### config.mk
export PLATFORM = ihp-sg13g2
export DESIGN_NAME = pc16_jump
export DESIGN_NICKNAME = d
export VERILOG_FILES = /design/src/rtl/pc16_jump.sv
export SDC_FILE = /design/constraint.sdc
export NUM_CORES = 1
export LEC_CHECK = 0
export ABC_AREA = 1
export BUFFER_PORTS_ARGS = -buffer_cell sg13g2_buf_2
export CAP_MARGIN = 10
export CORE_MARGIN = 25
export CORE_UTILIZATION = 45
export CTS_CLUSTER_SIZE = 7
export DETAILED_ROUTE_END_ITERATION = 8
export PLACE_DENSITY_LB_ADDON = 0.05
export RECOVER_POWER = 25
export SETUP_SLACK_MARGIN = 0.1
export SYNTH_ARGS = -nofsm -noshare
export SYNTH_HDL_FRONTEND = slang
export SYNTH_SLANG_ARGS = --single-unit
### constraint.sdc
create_clock -name clk -period 1.65 [get_ports clk]
set_input_delay 0.165 -clock clk [delete_from_list [all_inputs] [get_ports clk]]
set_output_delay 0.165 -clock clk [all_outputs]
set_load 0.02 [all_outputs]
### src/rtl/pc16_jump.sv
// pc16_jump
// ---------
// 16-bit program counter with an integrated jump-condition unit. Each
// cycle the registered address either holds, increments (mod 2^16) or
// loads the jump target. The 3-bit jump field is evaluated against the
// ALU zero/negative flags. An unconditional jump to the current address
// is recognised as the halt idiom when HALT_DETECT is non-zero.
//
// Parameters:
//   RESET_VECTOR  address loaded into pc on reset
//   HALT_DETECT   1 = jump-to-self enters HALT, 0 = ordinary jump
//
// Ports:
//   clk       in   rising-edge clock
//   reset     in   asynchronous, active-high reset
//   stall     in   hold pc this cycle (beats jump and increment)
//   c_instr   in   compute instruction; qualifies jbits
//   jbits     in   {j1,j2,j3} = jump if negative / zero / positive
//   alu_zr    in   ALU result == 0
//   alu_ng    in   ALU result < 0
//   target    in   jump destination address
//   pc        out  current instruction address
//   pc_valid  out  pc holds a fetchable address
//   taken     out  pc was loaded from target at the last edge
//   halted    out  block is in HALT
module pc16_jump #(
    parameter logic [15:0] RESET_VECTOR = 16'h0000,
    parameter int          HALT_DETECT  = 1
) (
    input  logic        clk,
    input  logic        reset,
    input  logic        stall,
    input  logic        c_instr,
    input  logic [2:0]  jbits,
    input  logic        alu_zr,
    input  logic        alu_ng,
    input  logic [15:0] target,
    output logic [15:0] pc,
    output logic        pc_valid,
    output logic        taken,
    output logic        halted
);

    typedef enum logic [1:0] {
        BOOT = 2'd0,
        RUN  = 2'd1,
        HALT = 2'd2
    } state_t;

    state_t      state_q, state_d;
    logic [15:0] pc_q, pc_d;
    logic        pc_valid_q, pc_valid_d;
    logic        taken_q, taken_d;
    logic        halted_q, halted_d;
    logic        take;
    logic        self_jump;

    // Literal evaluation of the condition: the illegal zr=ng=1 flag state
    // gets no special treatment.
    assign take = c_instr & ((jbits[2] & alu_ng) |
                             (jbits[1] & alu_zr) |
                             (jbits[0] & ~alu_zr & ~alu_ng));

    // Only an unconditional jump to the current address is the halt idiom;
    // conditional self-jumps are ordinary taken jumps.
    assign self_jump = (HALT_DETECT != 0) && (jbits == 3'b111) && (target == pc_q);

    always_comb begin
        state_d = state_q;
        pc_d    = pc_q;
        taken_d = 1'b0;
        case (state_q)
            BOOT: begin
                state_d = RUN;
            end
            RUN: begin
                if (stall) begin
                    pc_d = pc_q;
                end else if (take) begin
                    pc_d    = target;
                    taken_d = 1'b1;
                    if (self_jump) begin
                        state_d = HALT;
                    end
                end else begin
                    pc_d = pc_q + 16'd1;
                end
            end
            HALT: begin
                state_d = HALT;
            end
            default: begin
                state_d = BOOT;
                pc_d    = RESET_VECTOR;
            end
        endcase
        // Status outputs are registered copies of the next state so that
        // no output depends combinationally on the state decode.
        pc_valid_d = (state_d != BOOT);
        halted_d   = (state_d == HALT);
    end

    always_ff @(posedge clk or posedge reset) begin
        if (reset) begin
            state_q    <= BOOT;
            pc_q       <= RESET_VECTOR;
            pc_valid_q <= 1'b0;
            taken_q    <= 1'b0;
            halted_q   <= 1'b0;
        end else begin
            state_q    <= state_d;
            pc_q       <= pc_d;
            pc_valid_q <= pc_valid_d;
            taken_q    <= taken_d;
            halted_q   <= halted_d;
        end
    end

    assign pc       = pc_q;
    assign pc_valid = pc_valid_q;
    assign taken    = taken_q;
    assign halted   = halted_q;

endmodule
==> impl_results.rst, run 1 <==
.. list-table::
   :header-rows: 1

   * - Metric
     - Value
   * - Result of the run
     - finished, final reports clean
   * - Power per unit of standard cell area
     - 493 nW/µm²
   * - Synthesized flop and latch total
     - 20
   * - Largest vdd supply drop
     - 7.38 mV
   * - Number of DRC markers after the initial detailed-route iteration
     - 78
   * - Sequential share of power
     - 58.4%
   * - Launch point of the worst hold path
     - target[7]
   * - Routed length on Metal2
     - 3190 µm
   * - Share of cells above drive strength 1
     - 26.2%
   * - Post-route standard cell area excluding fillers
     - 2870 µm²
   * - Simple-Gate Fraction of Synth Area
     - 30.0%
   * - Layout overhead on the synthesized area
     - 24.8%
   * - Count of nets left with antenna violations after detail routing
     - 0
   * - Endpoints failing setup
     - 0
   * - DRC Markers
     - 0
   * - End-of-flow core utilization
     - 59.4%
   * - Synthesized netlist net count
     - 190
   * - Setup_tns
     - 0 ps
   * - Nets
     - 256
   * - Largest fanout of any net on the critical path
     - 4
   * - Highest signal layer in the routed design
     - Metal4
   * - Combinational family with the most area after synthesis
     - simple AND/OR/NAND/NOR gates
   * - Multi-input gate area in the final layout
     - 1160 µm²
   * - Number of H-tree levels
     - 2
   * - Tapcell Cnt
     - 0
   * - Post-Place Cells
     - 213
   * - Share of the synthesized netlist area taken by xor and xnor gates
     - 7.57%
   * - Via/cell ratio
     - 5.73
   * - Kind of launch point of the worst setup path
     - flip-flop
   * - Most common flop cell mapped by yosys
     - dfrbpq_1
   * - Max-slew headroom at the worst pin
     - 88.2%
   * - Total of max-cap violations
     - 0
   * - Internal power
     - 1.03 mW
   * - Max Freq
     - 0.674 GHz
   * - Endpoint class of the critical path
     - flip-flop
   * - Wire length on Metal4
     - 39 µm
   * - Pin count of the biggest net entering global routing
     - 9
   * - First-pass iteration count of the detailed router
     - 4
   * - Area fraction in compound gates after synthesis
     - 12.7%
   * - Routability congestion estimate
     - 0.511
   * - Core area
     - 4830 µm²
   * - Required time of the worst setup path
     - 1730 ps
   * - Number of buffers created by CTS
     - 5
   * - Clock Pin Slew Worst Setup and Hold Paths
     - 40 ps
   * - Clock net sink count
     - 20
   * - Total congestion overflow after global routing
     - 0
   * - Critical-path cell with the highest stage delay
     - dfrbpq_2
   * - Insertion delay of the later-clocked pin in the worst-skew pair
     - 190 ps
   * - Cell breakdown of the critical path
     - nand2_2, nor3_2, nand4_1, nor3_2, nand4_1, nor3_2, nand2_2, nand2_2, nand3_1, nand2_1
   * - Floorplan die width
     - 122 µm
   * - Multiplexer area fraction after synthesis
     - 0%
   * - Count of pins on the block boundary
     - 44
   * - Row cnt
     - 18
   * - Count of different cell masters after synthesis
     - 23
   * - Most common cell after layout, fill and taps aside
     - buf_2
   * - Mean area per synthesized cell
     - 13.9 µm²
   * - Final worst path period need
     - 1480 ps
   * - End of the worst hold path
     - pc[7]
   * - Synth warn
     - 1
   * - Part of the power in combinational logic
     - 25.6%
   * - Share of total power in the clock network
     - 16.0%
   * - TritonCTS clock tree
     - built
   * - Initial antenna violation count
     - 0
   * - Port-buffer cells
     - 43
   * - Final setup skew
     - 4.16 ps
   * - Gate count of the mapped netlist
     - 165
   * - Final wirelength
     - 5710 µm
   * - Footprint of the flip-flops and latches
     - 987 µm²
   * - Class of the worst hold path
     - in2reg
   * - WHS Path Cells
     - 3
   * - Standard cell area after detailed placement
     - 2710 µm²
   * - Final worst-path cycle share
     - 89.9%
   * - Critical path data arrival time
     - 1560 ps
   * - Max-fanout violation count
     - 0
   * - Cell area after synthesis
     - 2300 µm²
   * - Combined global-route utilization of all metal layers
     - 5.29%
   * - Startpoint-to-endpoint class of the critical path
     - reg2reg
   * - Slew of the pin with the lowest slew margin
     - 296 ps
   * - Max clock buf depth
     - 2
   * - Hold buffer count at cts
     - 0
   * - Power dissipated by switching net loads
     - 0.389 mW
   * - Final slew viol count
     - 0
   * - Metal3 WL post-DR
     - 2480 µm
   * - Via count of the routed design
     - 1313
   * - Peak per-stage delay on the critical path
     - 210 ps
   * - Startpoint of the lowest-slack register-to-register path
     - pc[1]
   * - HPWL reported at the end of detailed placement
     - 4500 µm
   * - Die area
     - 14800 µm²
   * - Wire per inst
     - 24.9 µm
   * - Initial standard-cell utilization of the core
     - 47.6%
   * - Top library cells by usage in the layout, fill and taps aside
     - buf_2, nand2_1, inv_1
   * - Unrepaired setup endpoints after global routing
     - false
   * - Vias in the first global route
     - 1308
   * - Diodes inserted
     - 0
   * - Final Hold Fails
     - 0
   * - Sw Share
     - 27.5%
   * - Y dimension of the die
     - 122 µm
   * - Non-filler instance count after layout
     - 229
   * - Fillcell total
     - 287
   * - Leakage power total
     - 134 nW
   * - Sequential area share after synthesis
     - 42.6%
   * - Worst reg-to-reg path cell count
     - 10
   * - Worst r2r dst
     - pc[15]
   * - Minimum setup slack among reg-to-reg paths
     - 170 ps
   * - First-pass GRT wire length
     - 8380 µm
   * - CTS root buf
     - buf_4
power groups by stage:
stage | logic (mW) | clock network, mW | registers (mW)
detailed placement | 0.338 | 0 | 0.831
floorplan | 0.168 | 0 | 0.862
finish | 0.362 | 0.226 | 0.827
global route | 0.403 | 0.250 | 0.837
global placement | 0.340 | 0 | 0.825
CTS | 0.340 | 0.230 | 0.824
sequential cells by signal, indices dropped and copies added, names as in the netlist:
name,cells
pc,16
halted,1
pc_valid,1
state_q,1
taken,1
metrics by stage:
step,worst slack [ps],hold slack (ps),total power [mW]
4_1_cts,101,172,1.39
5_1_grt,94.7,182,1.49
3_5_place_dp,116,296,1.17
6_report,167,178,1.42
3_3_place_gp,209,300,1.16
2_1_floorplan,142,276,1.03
cell usage after synthesis, types with 2 or more instances:
master / n / share of area (%)
nand2_1: 26 / 8.2
inv_1: 22 / 5.2
dfrbpq_1: 20 / 43
a22oi_1: 16 / 7.5
nand3_1: 16 / 6.3
nor2_1: 13 / 4.1
o21ai_1: 9 / 3.5
xnor2_1: 7 / 4.4
nand2b_1: 6 / 2.4
xor2_1: 5 / 3.2
nand4_1: 4 / 1.9
nand2_2: 3 / 1.4
nor3_2: 3 / 2.1
nor4_1: 3 / 1.4
buf_1: 2 / 0.63
nor2b_1: 2 / 0.79
nor3_1: 2 / 0.79
worst max-delay path: cells and delay by family (launching register included):
family        cells  cell delay [ps]
simple gates     10             1160
flops             1              210
metal layers:
| layer | up-vias | GRT usage [%] |
|---|---|---|
| Metal3 | 8 | 8.48 |
| Metal1 | 706 | - |
| Metal4 | 0 | 0 |
| Metal5 | - | 0 |
| Metal2 | 599 | 13.3 |
cell type report:
type                       count  share of cell area (%)
multi-input combinational    119                    40.2
inverter                      23                    4.42
clock buffer                   5                    2.53
sequential                    20                    34.4
timing repair buffer          62                    18.4
how the worst max path moves through the flow:
stage,slack [ps],from,depth (start not counted),end
2_1_floorplan,140,pc[0],10,pc[15]
3_3_place_gp,210,pc[0],10,pc[15]
3_5_place_dp,120,pc[0],10,pc[15]
4_1_cts,100,pc[0],10,pc[15]
5_1_grt,90,pc[1],10,pc[15]
6_report,170,pc[1],10,pc[15]
kinds of logic after synthesis:
logic type                Yosys count
AOI/OAI and AO/OA                  28
xor gates and xnor gates           12
buffers and inverters              26
DFF                                20
and+or+nand+nor                    79
timing repair:
item,in CTS,in global routing
gates resized for setup,0,4
setup buffers,0,11
setup endpoints to repair,0,4
No activity file was read; power rests on OpenSTA's default activity.
==> inputs of run 2 (changes only) <==
Clock period 1.65 ns to 1.3 ns, I/O delays scaled along.
==> impl_results.rst, run 2 (synthesized netlist as in run 1, its figures left out) <==
.. list-table::
   :header-rows: 1

   * - Metric
     - Value
   * - Result of the run
     - finished with violations
   * - Failing checks
     - negative setup slack
   * - Total of max-cap violations
     - 0
   * - Slew of the pin with the lowest slew margin
     - 229 ps
   * - Startpoint of the lowest-slack register-to-register path
     - pc[1]
   * - Floorplan die width
     - 122 µm
   * - First-pass GRT wire length
     - 8830 µm
   * - Unrepaired setup endpoints after global routing
     - true
   * - CTS root buf
     - buf_4
   * - Core area
     - 4830 µm²
   * - Standard cell area after detailed placement
     - 2790 µm²
   * - Final setup skew
     - 7.71 ps
   * - Cell breakdown of the critical path
     - nand2_2, nor3_2, nand4_1, nor3_2, nand4_1, nor3_2, buf_1, nor2_1, o21ai_1
   * - Class of the worst hold path
     - in2reg
   * - CP dominant cell by count
     - nor3_2
   * - Wire per inst
     - 24.1 µm
   * - Share of total power in the clock network
     - 17.1%
   * - Peak per-stage delay on the critical path
     - 200 ps
   * - Count of nets left with antenna violations after detail routing
     - 0
   * - Critical path data arrival time
     - 1390 ps
   * - TritonCTS clock tree
     - built
   * - Clock Pin Slew Worst Setup and Hold Paths
     - 50 ps
   * - Endpoints failing setup
     - 2
   * - Number of buffers created by CTS
     - 5
   * - Metal3 WL post-DR
     - 2510 µm
   * - End of the worst hold path
     - pc[7]
   * - Kind of launch point of the worst setup path
     - flip-flop
   * - Power per unit of standard cell area
     - 624 nW/µm²
   * - Wire length on Metal4
     - 83 µm
   * - Leakage power total
     - 130 nW
   * - Diodes inserted
     - 0
   * - Final worst-path cycle share
     - 101%
   * - Fillcell total
     - 269
   * - Setup WS post-layout
     - -12.0 ps
   * - First-pass iteration count of the detailed router
     - 4
   * - Largest fanout of any net on the critical path
     - 4
   * - Required time of the worst setup path
     - 1370 ps
   * - Launch point of the worst hold path
     - target[7]
   * - Max-fanout violation count
     - 0
   * - Share of cells above drive strength 1
     - 30.5%
   * - Pin count of the biggest net entering global routing
     - 9
   * - Power dissipated by switching net loads
     - 0.515 mW
   * - HPWL reported at the end of detailed placement
     - 4640 µm
   * - Tapcell Cnt
     - 0
   * - Via count of the routed design
     - 1332
   * - Via/cell ratio
     - 5.64
   * - DRC Markers
     - 0
   * - Critical-path cell with the highest stage delay
     - dfrbpq_2
   * - Final worst path period need
     - 1310 ps
   * - Sw Share
     - 27.6%
   * - Row cnt
     - 18
   * - Top library cells by usage in the layout, fill and taps aside
     - buf_2, nand2_1, buf_1
   * - Max-slew headroom at the worst pin
     - 90.9%
   * - Number of DRC markers after the initial detailed-route iteration
     - 58
   * - Y dimension of the die
     - 122 µm
   * - Setup_tns
     - -22.7 ps
   * - Insertion delay of the later-clocked pin in the worst-skew pair
     - 200 ps
   * - Largest vdd supply drop
     - 15.8 mV
   * - Endpoint class of the critical path
     - flip-flop
   * - Post-route standard cell area excluding fillers
     - 2990 µm²
   * - Routed length on Metal2
     - 3090 µm
   * - Vias in the first global route
     - 1369
   * - Number of H-tree levels
     - 2
   * - Most common cell after layout, fill and taps aside
     - buf_2
   * - Minimum setup slack among reg-to-reg paths
     - -10 ps
   * - Layout overhead on the synthesized area
     - 30.1%
   * - Final slew viol count
     - 0
   * - Internal power
     - 1.35 mW
   * - Die area
     - 14800 µm²
   * - Count of pins on the block boundary
     - 44
   * - Max reg flops
     - 16
   * - Sequential share of power
     - 55.1%
   * - WHS Path Cells
     - 3
   * - Part of the power in combinational logic
     - 27.8%
   * - Initial antenna violation count
     - 0
   * - Clock net sink count
     - 20
   * - Total congestion overflow after global routing
     - 0
   * - Max clock buf depth
     - 2
   * - Final wirelength
     - 5690 µm
   * - Worst reg-to-reg path cell count
     - 9
   * - Initial standard-cell utilization of the core
     - 47.6%
   * - Footprint of the flip-flops and latches
     - 991 µm²
   * - Port-buffer cells
     - 43
   * - Nets
     - 260
   * - Startpoint-to-endpoint class of the critical path
     - reg2reg
   * - Worst r2r dst
     - pc[14]
   * - Final Hold Fails
     - 0
   * - Multi-input gate area in the final layout
     - 1190 µm²
   * - Min Hold Slack
     - 141 ps
   * - Total power after layout
     - 1.87 mW
   * - Combined global-route utilization of all metal layers
     - 5.55%
   * - Max Freq
     - 0.762 GHz
   * - Routability congestion estimate
     - 0.518
## run 2: critical path: cells and delay by family (launching register included)
family	cells	cell delay (ps)
AND/OR/NAND/NOR	7	790
flip-flops	1	200
buffers and inverters	1	110
AO/OA/AOI/OAI	1	80
## run 2: final cells by class
type / count / share of cell area [%]
Inverter: 23 / 4.55
Multi-Input combinational cell: 119 / 39.9
Timing Repair Buffer: 66 / 19.3
Sequential cell: 20 / 33.1
Clock buffer: 8 / 3.15
## run 2: what timing repair did
action                                  in CTS  in global routing
gates resized for setup                      1                 13
hold buffers                                 0                  0
setup buffers                                3                  3
endpoints found under the setup margin       5                  7
pin swaps                                    0                  1
## run 2: worst max-delay path by stage
stage | to | cells after the start | startpoint | slack (ps)
2_1_floorplan | pc[15] | 10 | pc[0] | -140
3_3_place_gp | pc[15] | 10 | pc[1] | 50
3_5_place_dp | pc[15] | 10 | pc[1] | -10
4_1_cts | pc[14] | 9 | pc[1] | -1
5_1_grt | pc[15] | 10 | pc[1] | -130
6_report | pc[14] | 9 | pc[1] | -10
## run 2: power by group through the flow
| stage | Clock (mW) | Sequential (mW) | Combinational [mW] |
|---|---|---|---|
| global placement | 0 | 1.03 | 0.473 |
| detailed placement | 0 | 1.04 | 0.476 |
| CTS | 0.324 | 1.03 | 0.490 |
| global route | 0.351 | 1.04 | 0.574 |
| floorplan | 0 | 1.10 | 0.213 |
| finish | 0.319 | 1.03 | 0.520 |
## run 2: layer usage
| metal | global-route usage, % | vias to the layer above | part of all wire, % |
|---|---|---|---|
| Metal1 | - | 713 | - |
| Metal2 | 14.7 | 601 | 54 |
| Metal3 | 8.23 | 18 | 44 |
| Metal4 | 0 | 0 | 1.5 |
| Metal5 | 0 | - | 0 |
## run 2: metrics by stage
stage               setup WS (ps)  utilization, %  instances
floorplan                    -143               -        165
global placement             49.0            57.7        222
detailed placement          -11.8            57.7        222
CTS                         -1.06            60.1        233
global route                 -128            61.9        236
finish                      -12.0            61.9        236
==> inputs of run 3 (changes only) <==
Settings changed: BUFFER_PORTS_ARGS -buffer_cell sg13g2_buf_2 to not set, DONT_BUFFER_PORTS set to 1.
==> impl_results.rst, run 3 (synthesized netlist as in run 1, its figures left out) <==
.. list-table::
   :header-rows: 1

   * - Metric
     - Value
   * - Sw Share
     - 27.0%
   * - Share of cells above drive strength 1
     - 12.6%
   * - Power per unit of standard cell area
     - 676 nW/µm²
   * - Count of pins on the block boundary
     - 44
   * - DRC Markers
     - 0
   * - WHS Path Cells
     - 2
   * - Routed length on Metal2
     - 2870 µm
   * - Final slew viol count
     - 0
   * - Initial antenna violation count
     - 0
   * - Part of the power in combinational logic
     - 25.0%
   * - Endpoints failing setup
     - 1
   * - End-of-flow core utilization
     - 53.9%
   * - Worst reg-to-reg path cell count
     - 10
   * - Routability congestion estimate
     - 0.508
   * - Die area
     - 14800 µm²
   * - Startpoint-to-endpoint class of the critical path
     - reg2reg
   * - Clock Pin Slew Worst Setup and Hold Paths
     - 40 ps
   * - Class of the worst hold path
     - in2reg
   * - Slew of the pin with the lowest slew margin
     - 245 ps
   * - Number of buffers created by CTS
     - 5
   * - Layout overhead on the synthesized area
     - 13.2%
   * - Clock net sink count
     - 20
   * - Max-slew headroom at the worst pin
     - 90.2%
   * - Total of max-cap violations
     - 0
   * - Total congestion overflow after global routing
     - 0
   * - Top library cells by usage in the layout, fill and taps aside
     - nand2_1, buf_1, inv_1
   * - Via count of the routed design
     - 1228
   * - Initial standard-cell utilization of the core
     - 47.6%
   * - TritonCTS clock tree
     - built
   * - Combined global-route utilization of all metal layers
     - 5.31%
   * - Count of nets left with antenna violations after detail routing
     - 0
   * - Wire per inst
     - 27.5 µm
   * - Setup WS post-layout
     - -10.3 ps
   * - Number of H-tree levels
     - 2
   * - Insertion delay of the later-clocked pin in the worst-skew pair
     - 190 ps
   * - Wire length on Metal4
     - 104 µm
   * - Result of the run
     - finished with violations
   * - Hold buffer count at cts
     - 0
   * - Final worst-path cycle share
     - 101%
   * - First-pass GRT wire length
     - 8340 µm
   * - Max clock buf depth
     - 2
   * - Internal power
     - 1.29 mW
   * - Max-fanout violation count
     - 0
   * - First-pass iteration count of the detailed router
     - 4
   * - HPWL reported at the end of detailed placement
     - 4530 µm
   * - Row cnt
     - 18
   * - Largest fanout of any net on the critical path
     - 4
   * - Nets
     - 222
   * - Final wirelength
     - 5450 µm
   * - Max reg flops
     - 16
   * - Core area
     - 4830 µm²
   * - Critical path data arrival time
     - 1380 ps
   * - Max Freq
     - 0.763 GHz
   * - Failing checks
     - negative setup slack
   * - Number of DRC markers after the initial detailed-route iteration
     - 51
   * - Diodes inserted
     - 0
   * - Required time of the worst setup path
     - 1370 ps
   * - Pin count of the biggest net entering global routing
     - 9
   * - Final worst path period need
     - 1310 ps
   * - CTS root buf
     - buf_4
   * - Kind of launch point of the worst setup path
     - flip-flop
   * - Via/cell ratio
     - 6.20
   * - Tapcell Cnt
     - 0
   * - Port-buffer cells
     - 0
   * - Power dissipated by switching net loads
     - 0.475 mW
   * - Floorplan die width
     - 122 µm
   * - Setup_tns
     - -10.3 ps
   * - Endpoint class of the critical path
     - flip-flop
   * - Metal3 WL post-DR
     - 2480 µm
   * - Sequential share of power
     - 57.4%
   * - Vias in the first global route
     - 1253
   * - Leakage power total
     - 145 nW
   * - Final Hold Fails
     - 0
   * - Final setup skew
     - 6.83 ps
   * - Share of total power in the clock network
     - 17.6%
   * - Y dimension of the die
     - 122 µm
   * - Largest vdd supply drop
     - 4.60 mV
   * - Unrepaired setup endpoints after global routing
     - true
## run 3: changes by cell type in the layout (fill, tap and decap cells not counted), sizes merged
cell  before  now
buf       74   36
## run 3: path summary, 6_finish.rpt
check | startpoint | endpoint | slack (ps)
worst min-delay path | target[0] | pc[0] | 70
min in group asynchronous | reset | pc[10] | 170
worst max-delay path | pc[2] | pc[15] | -10
max in group asynchronous | reset | pc[0] | 810
worst min register to register | state_q[0] | pc_valid | 330
worst max register to register | pc[2] | pc[15] | -10
## run 3: stage by stage
stage               setup WS, ps  std cells  power (mW)  hold WS (ps)  area, µm²
floorplan                   -143        165        1.31           247       2310
global placement            50.4        188        1.44           260       2460
detailed placement        -0.454        188        1.44           257       2460
CTS                        -3.04        197        1.76          59.5       2570
global route                -127        198        1.86          57.6       2610
finish                     -10.3        198        1.76          69.6       2610
## run 3: power groups by stage
stage | clock (mW) | sequential (mW) | combinational (mW)
2_1_floorplan | 0 | 1.10 | 0.213
4_1_cts | 0.319 | 1.01 | 0.435
3_5_place_dp | 0 | 1.02 | 0.425
5_1_grt | 0.345 | 1.02 | 0.493
3_3_place_gp | 0 | 1.02 | 0.424
6_report | 0.310 | 1.01 | 0.440
## run 3: final cells by class
| type | count | area (µm²) |
|---|---|---|
| fill | 306 | 2230 |
| timing repair buffer | 28 | 212 |
| inverter | 23 | 132 |
| sequential | 20 | 989 |
| multi-input combinational | 119 | 1180 |
| clock buffer | 8 | 94.3 |
## run 3: what timing repair did
item / in CTS / in global routing
endpoints found under the hold margin: 0 / 0
pin swaps: 1 / 1
setup endpoints to repair: 4 / 7
resized for setup: 2 / 6
setup buffers: 1 / 1
## run 3: critical path, cell delays in order, from the launching register on
cell and delay [ps]:
dfrbpq_2 200, inv_4 30, nor3_2 100, nand4_1 160
nor3_2 110, nand4_1 180, nor3_2 170, nand2_2 90
nand2_2 40, nand3_1 70, nand2_1 40
## run 3: routing by layer
metal   up-vias  part of all wire [%]  global-route usage, %
Metal4        0                   1.9                      0
Metal5        -                     0                      0
Metal3       23                    45                   8.41
Metal1      643                     -                      -
Metal2      562                    53                   13.4
